[src/rtl/rocket_trace_pkg.sv]
// Trace-entry geometry shared by the trace writer and reader.
// Also holds the depth/width derivation helpers and the reader FSM encoding.
package rocket_trace_pkg;

  localparam logic [31:0] ROCKET_TRACE_BASEADDR = 32'h0010_0000;
  localparam int          ROCKET_TRACE_SIZE     = 'h8000;
  localparam int          ROCKET_MEM_DATA_SIZE  = 128;
  localparam int          ROCKET_MEM_ADDR_SIZE  = 32;

  localparam int ENTRY_BYTES     = 32;
  localparam int ENTRY_BYTES_LOG = 5;
  localparam int BEAT_BYTES      = 16;

  function automatic int trace_depth(input int size_bytes);
    return size_bytes / ENTRY_BYTES;
  endfunction

  function automatic int trace_aw(input int depth);
    return $clog2(depth);
  endfunction

  typedef enum logic [1:0] {
    RD_IDLE = 2'd0,
    RD_REQ  = 2'd1,
    RD_WAIT = 2'd2,
    RD_SEND = 2'd3
  } rd_state_t;

endpackage

[src/rtl/rocket_trace_reader.sv]
// Drains the circular trace buffer oldest-to-newest, one 256-bit row as two 128-bit beats.
// 3 cycles per beat with ready high; a stalled sink holds the beat and every output stable.
module rocket_trace_reader
  import rocket_trace_pkg::*;
#(
  parameter logic [31:0] BASEADDR  = ROCKET_TRACE_BASEADDR,
  parameter int          SIZE      = ROCKET_TRACE_SIZE,
  parameter int          DATA_SIZE = ROCKET_MEM_DATA_SIZE,
  parameter int          ADDR_SIZE = ROCKET_MEM_ADDR_SIZE
) (
  input  logic                 clk_i,
  input  logic                 reset_n_i,
  input  logic                 start_i,
  input  logic [ADDR_SIZE-1:0] trace_ptr_i,
  input  logic [ADDR_SIZE-1:0] trace_count_i,
  output logic                 trace_mem_en_o,
  output logic [ADDR_SIZE-1:0] trace_mem_addr_o,
  input  logic [DATA_SIZE-1:0] trace_mem_rdata_i,
  output logic                 out_valid_o,
  output logic [DATA_SIZE-1:0] out_data_o,
  output logic                 out_last_o,
  input  logic                 out_ready_i,
  output logic                 busy_o,
  output logic                 done_o
);

  localparam int DEPTH = trace_depth(SIZE);
  localparam int AW    = trace_aw(DEPTH);

  localparam logic [AW:0] REM_ONE  = {{AW{1'b0}}, 1'b1};
  localparam logic [AW:0] REM_FULL = {1'b1, {AW{1'b0}}};

  rd_state_t state_q, state_d;

  logic [AW-1:0]        idx_q;
  logic [AW:0]          remaining_q;
  logic                 beat_q;
  logic [DATA_SIZE-1:0] data_q;
  logic                 last_q;
  logic                 empty_done_q;

  logic [AW:0]          snap_n;
  logic [AW-1:0]        snap_idx;
  logic                 start_ok;
  logic                 beat_acc;
  logic [ADDR_SIZE-1:0] row_off;
  logic [ADDR_SIZE-1:0] beat_off;

  logic unused_ptr_bits;
  assign unused_ptr_bits = ^trace_ptr_i[ADDR_SIZE-1:AW];

  // Count saturates at DEPTH; a full buffer starts at the write pointer itself.
  assign snap_n   = (trace_count_i >= ADDR_SIZE'(DEPTH)) ? REM_FULL : trace_count_i[AW:0];
  assign snap_idx = trace_ptr_i[AW-1:0] - snap_n[AW-1:0];
  assign start_ok = (state_q == RD_IDLE) && start_i;
  assign beat_acc = (state_q == RD_SEND) && out_ready_i;

  always_ff @(posedge clk_i or negedge reset_n_i) begin
    if (!reset_n_i) begin
      state_q <= RD_IDLE;
    end else begin
      state_q <= state_d;
    end
  end

  always_comb begin
    state_d = state_q;
    case (state_q)
      RD_IDLE: if (start_i && (snap_n != '0)) state_d = RD_REQ;
      RD_REQ:  state_d = RD_WAIT;
      RD_WAIT: state_d = RD_SEND;
      RD_SEND: if (out_ready_i) state_d = last_q ? RD_IDLE : RD_REQ;
      default: state_d = RD_IDLE;
    endcase
  end

  always_ff @(posedge clk_i or negedge reset_n_i) begin
    if (!reset_n_i) begin
      idx_q        <= '0;
      remaining_q  <= '0;
      beat_q       <= 1'b0;
      data_q       <= '0;
      last_q       <= 1'b0;
      empty_done_q <= 1'b0;
    end else begin
      empty_done_q <= start_ok && (snap_n == '0);
      if (start_ok) begin
        idx_q       <= snap_idx;
        remaining_q <= snap_n;
        beat_q      <= 1'b0;
      end else if (beat_acc) begin
        if (beat_q) begin
          idx_q       <= idx_q + 1'b1;
          remaining_q <= remaining_q - 1'b1;
          beat_q      <= 1'b0;
        end else begin
          beat_q <= 1'b1;
        end
      end
      // Payload and last flag only move on the WAIT->SEND edge.
      if (state_q == RD_WAIT) begin
        data_q <= trace_mem_rdata_i;
        last_q <= beat_q && (remaining_q == REM_ONE);
      end
    end
  end

  assign row_off  = ADDR_SIZE'(idx_q) << ENTRY_BYTES_LOG;
  assign beat_off = beat_q ? ADDR_SIZE'(BEAT_BYTES) : '0;

  always_comb begin
    trace_mem_en_o   = 1'b0;
    trace_mem_addr_o = '0;
    out_valid_o      = 1'b0;
    busy_o           = (state_q != RD_IDLE);
    done_o           = empty_done_q;
    case (state_q)
      RD_REQ: begin
        trace_mem_en_o   = 1'b1;
        trace_mem_addr_o = ADDR_SIZE'(BASEADDR) + row_off + beat_off;
      end
      RD_SEND: begin
        out_valid_o = 1'b1;
        done_o      = empty_done_q | (out_ready_i & last_q);
      end
      default: ;
    endcase
  end

  assign out_data_o = data_q;
  assign out_last_o = last_q;

endmodule

[config.mk]
export PLATFORM = ihp-sg13g2
export DESIGN_NAME = rocket_trace_reader
export DESIGN_NICKNAME = d
export VERILOG_FILES = /design/src/rtl/rocket_trace_pkg.sv /design/src/rtl/rocket_trace_reader.sv
export SDC_FILE = /design/constraint.sdc
export NUM_CORES = 1
export LEC_CHECK = 0
export BUFFER_PORTS_ARGS = -buffer_cell sg13g2_buf_1
export CAP_MARGIN = 25
export CORE_MARGIN = 20
export CORE_UTILIZATION = 45
export DETAILED_ROUTE_END_ITERATION = 10
export PLACE_DENSITY = 0.79
export RECOVER_POWER = 50
export SETUP_SLACK_MARGIN = 0.02
export SLEW_MARGIN = 20
export SYNTH_ARGS = -nofsm -noshare
export SYNTH_HDL_FRONTEND = slang
export SYNTH_SLANG_ARGS = --single-unit
export TNS_END_PERCENT = 30
[constraint.sdc]
create_clock -name clk_i -period 3.1 [get_ports clk_i]
set_clock_uncertainty 0.1 [all_clocks]
set_input_delay 0.155 -clock clk_i [delete_from_list [all_inputs] [get_ports clk_i]]
set_output_delay 0.155 -clock clk_i [all_outputs]
set_load 0.05 [all_outputs]
==> results of run 1 <==
## cells by family (layout without fill, tap and decap cells)
family / after synthesis / count (layout) / synth area share
xor gates and xnor gates: 23 / 23 / 0.02651
other: 1 / 20 / 0.0005764
DFF: 154 / 154 / 0.5991
and+or+nand+nor: 140 / 140 / 0.1014
buffers and inverters: 68 / 587 / 0.04121
muxes: 130 / 130 / 0.1873
AOI/OAI and AO/OA: 52 / 52 / 0.04380
## repair_timing
| action | in CTS | in global routing |
|---|---|---|
| setup buffers | 0 | 0 |
| resized for setup | 0 | 0 |
| hold buffers | 145 | 0 |
| hold endpoints to repair | 148 | 0 |
## power by group
| part | switching, uW | total (uW) | internal [uW] |
|---|---|---|---|
| Combinational | 2610 | 3930 | 1310 |
| Clock | 731 | 2270 | 1540 |
| Sequential | 415 | 4480 | 4070 |
## layer usage
metal | vias to the layer above | track usage | part of all wire
Metal1 | 3141 | - | -
Metal2 | 3308 | 0.3138 | 0.51
Metal3 | 301 | 0.1853 | 0.44
Metal4 | 2 | 0.008249 | 0.050
Metal5 | - | 0 | 0.000025
## layout make-up
cell class,instances,area share
clock buffers,49,0.07957
clock inverters,6,0.001728
inverters,12,0.003456
multi-input cells,345,0.2392
flip-flops and latches,154,0.3991
tie cells,20,0.007679
repair buffers,520,0.2692
## cells in the final DEF (no fill, tap or decap), types with 2 or more instances in the layout
cell type and instances:
xnor2_1 13, or3_1 2, buf_1 375, mux2_1 130
nand3b_1 2, o21ai_1 22, or2_1 7, tielo 20
dfrbpq_1 154, a21o_1 9, nor2b_1 7, nor2_1 11
a21oi_1 11, nor3_1 6, a221oi_1 8, nor4_1 9
nand4_1 7, and4_1 2, inv_1 18, xor2_1 10
buf_16 16, a22oi_1 2, buf_8 33, or4_1 2
nand2b_1 10, and2_1 17, dlygate4sd3_1 145, nand2_1 33
nand3_1 20
## state kept, by name, indices dropped and copies added (netlist names)
signal        flops
idx_q            10
empty_done_q      1
remaining_q      11
state_q           2
out_last_o        1
beat_q            1
out_data_o      128
## critical path, cell delays in order, from the launching register on
cell and delay, ns:
dfrbpq_1 0.17, buf_1 0.15, nor2b_1 0.48, buf_1 0.31, buf_1 0.18, buf_1 0.25
mux2_1 0.25
## through the flow
stage	hold slack [ns]	worst slack [ns]
floorplan	0.1520	1.623
global placement	0.2058	1.231
detailed placement	0.2075	1.165
CTS	0.007648	1.147
global route	0.03241	0.9593
finish	0.01852	1.077
## worst paths after layout
kind	start	to	slack [ns]	cells after the start
min in group asynchronous	reset_n_i	out_data_o[96]	0.39	2
worst min register to register	out_data_o[8]	out_data_o[8]	0.22	1
max in group asynchronous	reset_n_i	idx_q[1]	1.52	6
worst max register to register	state_q[1]	out_data_o[93]	1.08	6
worst min-delay path	trace_ptr_i[9]	idx_q[9]	0.02	4
worst max-delay path	state_q[1]	out_data_o[93]	1.08	6
==> impl_metrics.csv, run 1 <==
group,metric,value,unit
hold_path,hp-class,"in -> reg",
die,ioPinCount,361,
timing,timing.fmax,494.4,MHz
finish,finalNetCount,1298,
place,gp_congestion,0.6044,
global_route,antenna_found_initial,0,
job,drv_cap,0,
finish,final_core_util,0.6962,
run_status,status,"finished, violations left",
drt,vias_per_cell,6.105,
clocking,cts_root_buf,"buf_8",
logic_synthesis,seq_area_frac_synth,0.5991,
drt,route.metal3.wl,17940,um
global_route,grt_start_max_net_pins,17,
logic_synthesis,synthTopCellsByArea,"dfrbpq_1, mux2_1, buf_1",
finish,final_cells,1106,
power,ir_drop,5.349,mV
global_route,grt_use_total,0.1230,
run_status,violations,"fanout limit",
timing,hold_viol,0,
timing,min_period_over_period,0.6525,
drt,drt_iter0_markers,543,
drt,drt-total-wl,40780,um
timing,setup_violations,0,
place,port_buffers,318,
finish,final-seq-area,7544,sq um
finish,multi_input_area,4521,sq um
die,fp-row-count,43,
finish,antennaDiodeCount,0,
place,dp_cells,906,
finish,design_area,18900,sq um
finish,synthToLayoutAreaGrowth,50.12,%
logic_synthesis,synth_seq_cells,154,
logic_synthesis,synthTopCellsByCount,"dfrbpq_1, mux2_1, buf_1, nand2_1, o21ai_1",
finish,drive_above_1_share,0.04792,
timing,worstMarginPinSlew,0.5220,ns
timing,max_slew_margin,0.7918,
die,fp.dieH,207.3,um
finish,n_fill_cell,1035,
logic_synthesis,netlist_area,12590,sq um
worst_setup_path,endpoint_kind,"flip-flop",
logic_synthesis,synth_ff_type,"dfrbpq_1",
timing,rsz0062_at_grt,"false",
timing,tns,0,ns
die,tap_cells,0,
power,power-per-cell-area,564.7,nW/um^2
drt,drtAntennaViolNets,0,
global_route,grt_pass1_wl,57460,um
drt,wire_per_inst,36.87,um
clocking,cts_tree,"built",
drt,drt_first_pass_iters,4,
drt,vias,6752,
timing,final-max-slew-violation-count,0,
clocking,clkLatencyLatePin,0.36,ns
clocking,cts_num_sinks,154,
place,hpwl,25240,um
die,die_w,207.3,um
power,finalPower,10670,uW
worst_setup_path,critPathRequiredTime,3.24,ns
die,core,27150,sq um
die,initial_utilization,0.4638,
timing,drv_fanout,1,
clocking,clk_pin_slew,0.03,ns
worst_setup_path,path_max_fanout,8,
place,post_dp_cell_area,15000,sq um
worst_setup_path,critPathKind,"reg -> reg",
timing,min_period,2.023,ns
clocking,h-tree-depth,5,
logic_synthesis,ys_warn_count,1,
worst_setup_path,cp-start-kind,"flip-flop",
logic_synthesis,syn_avg_cell_area,22.17,sq um
logic_synthesis,synth_area_leader_cell,"dfrbpq_1",
drt,wl_metal2,20810,um
clocking,numCtsBuffers,49,
logic_synthesis,ys_types,34,
drt,route.metal4.wl,2028,um
die,die_area,42970,sq um
logic_synthesis,postSynthCellCount,568,
logic_synthesis,synth_top_area_share,0.5991,
logic_synthesis,yosysMostFrequentCell,"dfrbpq_1",
worst_setup_path,critical_path_arrival,2.16,ns
clocking,cts_max_path_buffers,3,
drt,drc,0,
global_route,grt_remaining_overflow,0,
power,p_leak,0.7181,uW
global_route,grt_pass1_vias,6906,
Power figures use the tool's default switching activity.
==> run 2: changes to the inputs <==
==> constraint.sdc (replaced) <==
create_clock -name clk_i -period 2.1 [get_ports clk_i]
set_clock_uncertainty 0.1 [all_clocks]
set_input_delay 0.105 -clock clk_i [delete_from_list [all_inputs] [get_ports clk_i]]
set_output_delay 0.105 -clock clk_i [all_outputs]
set_load 0.05 [all_outputs]
==> run 2 against run 1 <==
Against the previous run: the flow still finishes with violations (fanout limit); die area did not move; sequential power rose by 48%; register-to-register slack got worse by 0.60 ns; total power up 48%; via count up 0.74%; global-route usage increased by 0.37 points; highest routed layer unchanged; combinational power increased by 49%; clock power rose by 47%; final area grew 0.80%; non-clock buffer count rose by 11; hold slack better by 0.012 ns; routed wire length is 3.1% higher.
==> impl_metrics.csv, run 2 (synthesized netlist as in run 1, its figures left out) <==
group,metric,value,unit
run_status,status,"finished, violations left",
run_status,violations,"fanout limit",
timing,hold_ws,0.03071,ns
drt,drc,0,
global_route,grt_remaining_overflow,0,
place,hpwl,25960,um
timing,hold_viol,0,
global_route,grt_pass1_wl,59060,um
timing,max_slew_margin,0.8551,
timing,setup_violations,0,
timing,rsz0062_at_grt,"false",
clocking,cts_root_buf,"buf_8",
clocking,cts_max_path_buffers,3,
timing,tns,0,ns
die,core,27150,sq um
drt,vias_per_cell,6.090,
clocking,h-tree-depth,5,
drt,drt_first_pass_iters,5,
finish,final_common_cell,"buf_1",
finish,n_fill_cell,1024,
timing,drv_fanout,1,
finish,final_core_util,0.7018,
drt,drt-total-wl,42060,um
timing,layout_setup_ws,0.3146,ns
die,fp.dieH,207.3,um
die,die_w,207.3,um
place,dp_cells,914,
worst_setup_path,critical_path_arrival,1.93,ns
hold_path,hp-class,"in -> reg",
clocking,numCtsBuffers,49,
clocking,cts_num_sinks,154,
power,p_leak,0.7136,uW
die,die_area,42970,sq um
place,gp_congestion,0.5997,
worst_setup_path,endpoint_kind,"flip-flop",
finish,largest_reg_flops,128,
global_route,grt_pass1_vias,6839,
die,ioPinCount,361,
global_route,grt_start_max_net_pins,17,
global_route,antenna_found_initial,0,
finish,final-seq-area,7544,sq um
finish,antennaDiodeCount,0,
finish,drive_above_1_share,0.05461,
worst_setup_path,path_max_fanout,8,
drt,drtAntennaViolNets,0,
timing,min_period_over_period,0.8502,
worst_setup_path,critPathKind,"in -> reg",
clocking,clkLatencyLatePin,0.37,ns
drt,wire_per_inst,37.66,um
job,drv_cap,0,
clocking,clk_pin_slew,0.02,ns
drt,drt_iter0_markers,576,
die,fp-row-count,43,
timing,timing.fmax,560.1,MHz
clocking,cts_tree,"built",
finish,final_cells,1117,
place,place_ws,0.1787,ns
finish,final_cell_mix,"buf_1, dfrbpq_1, dlygate4sd3_1",
timing,worstMarginPinSlew,0.3634,ns
die,initial_utilization,0.4638,
finish,synthToLayoutAreaGrowth,51.31,%
timing,final-max-slew-violation-count,0,
global_route,grt_use_total,0.1267,
finish,finalNetCount,1309,
worst_setup_path,cp-start-kind,"primary input",
power,power-per-cell-area,831.3,nW/um^2
finish,multi_input_area,4521,sq um
timing,min_period,1.785,ns
die,tap_cells,0,
worst_setup_path,critPathRequiredTime,2.24,ns
drt,vias,6802,
place,port_buffers,318,
power,ir_drop,20.56,mV
==> run 2: area by class of cell <==
type | instances | share of cell area
repair buffers | 531 | 0.2750
clock inverters | 6 | 0.001714
multi-input cells | 345 | 0.2373
inverters | 12 | 0.003428
clock buffers | 49 | 0.07895
flip-flops and latches | 154 | 0.3960
tie cells | 20 | 0.007618
==> run 2: stage by stage <==
| step | area, sq um | power [uW] |
|---|---|---|
| floorplan | 12730 | 10490 |
| global placement | 15110 | 11830 |
| detailed placement | 15110 | 11950 |
| CTS | 19060 | 15450 |
| global route | 19050 | 16310 |
| finish | 19050 | 15840 |
==> run 2: path summary, 6_finish.rpt <==
kind | start | end | slack (ns) | cells after the start
min in group asynchronous | reset_n_i | out_data_o[95] | 0.15 | 2
worst max register to register | state_q[0] | idx_q[9] | 0.48 | 9
max in group asynchronous | reset_n_i | out_data_o[51] | 1.13 | 4
worst min-delay path | trace_ptr_i[7] | idx_q[7] | 0.03 | 4
worst max-delay path | trace_count_i[29] | state_q[0] | 0.31 | 9
worst min register to register | out_data_o[14] | out_data_o[14] | 0.21 | 1
==> run 2: critical path: stages <==
cell           delay [ns]
buf_1                0.06
nor4_1               0.18
nand4_1              0.20
nor3_1               0.34
buf_2                0.22
nand4_1              0.21
a21oi_1              0.13
o21ai_1              0.08
dlygate4sd3_1        0.40
==> run 2: per-layer routing <==
metal / wire length, um / part of all wire / vias to the layer above / GRT usage
Metal2: 21810 / 0.52 / 3334 / 0.3272
Metal3: 18080 / 0.43 / 299 / 0.1868
Metal4: 2149 / 0.051 / 6 / 0.009711
Metal1: - / - / 3163 / -
Metal5: 21 / 0.00050 / - / 0
==> run 2: power by group <==
| group | switching [uW] | total, uW | internal, uW |
|---|---|---|---|
| combinational | 3870 | 5850 | 1980 |
| clock | 1070 | 3340 | 2270 |
| sequential | 644 | 6650 | 6010 |
==> run 2: timing repair <==
item                                   in CTS  in global routing
endpoints found under the hold margin     149                  0
resized for setup                           0                  0
hold buffers                              148                  0
setup buffers                               0                  0
==> run 3: changes to the inputs <==
==> constraint.sdc (replaced) <==
create_clock -name clk_i -period 2.1 [get_ports clk_i]
set_clock_uncertainty 0.1 [all_clocks]
set_input_delay 0.21 -clock clk_i [delete_from_list [all_inputs] [get_ports clk_i]]
set_output_delay 0.21 -clock clk_i [all_outputs]
set_load 0.05 [all_outputs]
==> run 3 against run 2 <==
Against the previous run: the flow still finishes with violations (fanout limit); cell count decreased by 1.5%; register-to-register slack got worse by 0.04 ns; combinational power hardly changed; clock power barely moved; non-clock buffer count shrank 17; sequential share of layout area rose by 0.61 points; via count shrank 0.37%; critical path type unchanged; largest cell class unchanged; highest routed layer unchanged.
==> impl_metrics.csv, run 3 (synthesized netlist as in run 1, its figures left out) <==
group,metric,value,unit
global_route,antenna_found_initial,0,
timing,min_period_over_period,0.8613,
hold_path,worstHoldStart,"out_ready_i",
power,p_int,10220,uW
drt,drtAntennaViolNets,0,
power,p_seq_frac,0.419,
die,initial_utilization,0.4638,
timing,tns,0,ns
die,tap_cells,0,
worst_setup_path,critical_path_arrival,1.94,ns
timing,setup_violations,0,
timing,worstMarginPinSlew,0.3088,ns
hold_path,hold-path-cell-count,4,
clocking,clkLatencyLatePin,0.37,ns
finish,multi_input_area,4521,sq um
drt,wl_metal2,21590,um
finish,final_cell_mix,"buf_1, dfrbpq_1, dlygate4sd3_1",
drt,route.metal4.wl,2386,um
clocking,clk_pin_slew,0.03,ns
finish,drive_above_1_share,0.05182,
drt,drt_first_pass_iters,4,
drt,vias_per_cell,6.161,
timing,min_period,1.809,ns
power,ir_drop,7.949,mV
global_route,grt_remaining_overflow,0,
die,ioPinCount,361,
finish,final-seq-area,7544,sq um
timing,drv_fanout,1,
timing,max_slew_margin,0.8769,
clocking,cts_tree,"built",
worst_setup_path,rr_worst_depth,6,
power,clockPowerShare,0.213,
timing,timing.fmax,552.9,MHz
worst_setup_path,endpoint_kind,"flip-flop",
global_route,grt_start_max_net_pins,17,
worst_setup_path,reg2reg_from,"state_q[1]",
worst_setup_path,r2r-end,"out_data_o[111]",
run_status,status,"finished, violations left",
clocking,cts_max_path_buffers,3,
finish,antennaDiodeCount,0,
drt,route.metal3.wl,17950,um
die,die_w,207.3,um
finish,largest_reg_flops,128,
worst_setup_path,critPathRequiredTime,2.24,ns
global_route,grt_use_total,0.1263,
hold_path,whs_endpoint,"state_q[0]",
timing,hold_viol,0,
place,gp_congestion,0.5986,
finish,final_common_cell,"buf_1",
worst_setup_path,cp-start-kind,"primary input",
clocking,cts_num_sinks,154,
clocking,postCtsResizedCells,0,
finish,synthToLayoutAreaGrowth,49.01,%
worst_setup_path,reg2reg_setup_slack,0.44,ns
hold_path,hp-class,"in -> reg",
drt,wire_per_inst,38.12,um
drt,vias,6777,
power,p_sw_frac,0.3555,
global_route,grt_pass1_vias,6861,
die,fp-row-count,43,
worst_setup_path,critPathKind,"in -> reg",
finish,finalNetCount,1292,
run_status,violations,"fanout limit",
timing,final-max-slew-violation-count,0,
clocking,cts_root_buf,"buf_8",
drt,top_layer,"Metal5",
drt,drc,0,
clocking,numCtsBuffers,49,
finish,n_fill_cell,1032,
place,hpwl,25640,um
die,fp.dieH,207.3,um
worst_setup_path,path_max_fanout,4,
drt,drt-total-wl,41940,um
die,core,27150,sq um
clocking,h-tree-depth,5,
power,finalPower,15850,uW
power,pwr-share-comb,0.368,
power,p_leak,0.7292,uW
place,port_buffers,318,
power,power-per-cell-area,844.9,nW/um^2
global_route,grt_pass1_wl,58680,um
timing,rsz0062_at_grt,"false",
die,die_area,42970,sq um
power,switchingPower,5635,uW
job,drv_cap,0,
drt,drt_iter0_markers,492,
## run 3: power by group through the flow
stage / clock network, uW / logic [uW] / registers, uW
final: 3370 / 5830 / 6650
after global routing: 3490 / 6080 / 6720
after CTS: 3280 / 5640 / 6530
after detailed placement: 0 / 5390 / 6520
after global placement: 0 / 5350 / 6460
after floorplan: 0 / 2040 / 8450
## run 3: through the flow
stage | cells | setup slack [ns] | hold WS [ns] | cell area (sq um) | util
after floorplan | 587 | 0.5823 | 0.1922 | 12730 | -
after global placement | 913 | 0.3018 | 0.2063 | 15070 | 0.5551
after detailed placement | 913 | 0.2499 | 0.2083 | 15070 | 0.5551
after CTS | 1100 | 0.2920 | 0.003014 | 18760 | 0.6911
after global routing | 1100 | 0.1544 | 0.01160 | 18760 | 0.6911
final | 1100 | 0.2912 | 0.01632 | 18760 | 0.6911
## run 3: timing repair
item | 4_1_cts | 5_1_grt
endpoints found under the hold margin | 132 | 0
setup endpoints to repair | 0 | 0
setup buffers | 0 | 0
hold buffers | 132 | 0
## run 3: worst max-delay path by stage
stage | slack (ns) | startpoint | cells past startpoint | endpoint
final | 0.29 | trace_count_i[0] | 11 | idx_q[9]
after floorplan | 0.58 | trace_count_i[1] | 10 | idx_q[9]
after global placement | 0.30 | trace_count_i[30] | 11 | idx_q[9]
after CTS | 0.29 | state_q[1] | 5 | trace_mem_addr_o[14]
after detailed placement | 0.25 | trace_count_i[29] | 11 | idx_q[9]
after global routing | 0.15 | trace_count_i[0] | 11 | idx_q[9]
## run 3: layout make-up
class	instances	share of cell area
clock buffer	49	0.08017
clock inverter	6	0.001741
inverter	12	0.003481
multi-input combinational	345	0.2410
sequential	154	0.4021
tie	20	0.007736
timing repair buffer	514	0.2638
## run 3: worst max-delay path, stage by stage
cell and delay (ns):
dlygate4sd3_1 0.35, buf_1 0.12, nor2b_2 0.15, a221oi_1 0.14, o21ai_1 0.18, a21o_1 0.15
nand4_1 0.19, a221oi_1 0.19, nor3_1 0.08, xnor2_1 0.10, o21ai_1 0.08
## run 3: layer usage
| layer | up-vias | track usage |
|---|---|---|
| Metal3 | 336 | 0.1846 |
| Metal4 | 6 | 0.008458 |
| Metal1 | 3122 | - |
| Metal2 | 3313 | 0.3293 |
| Metal5 | - | 0 |
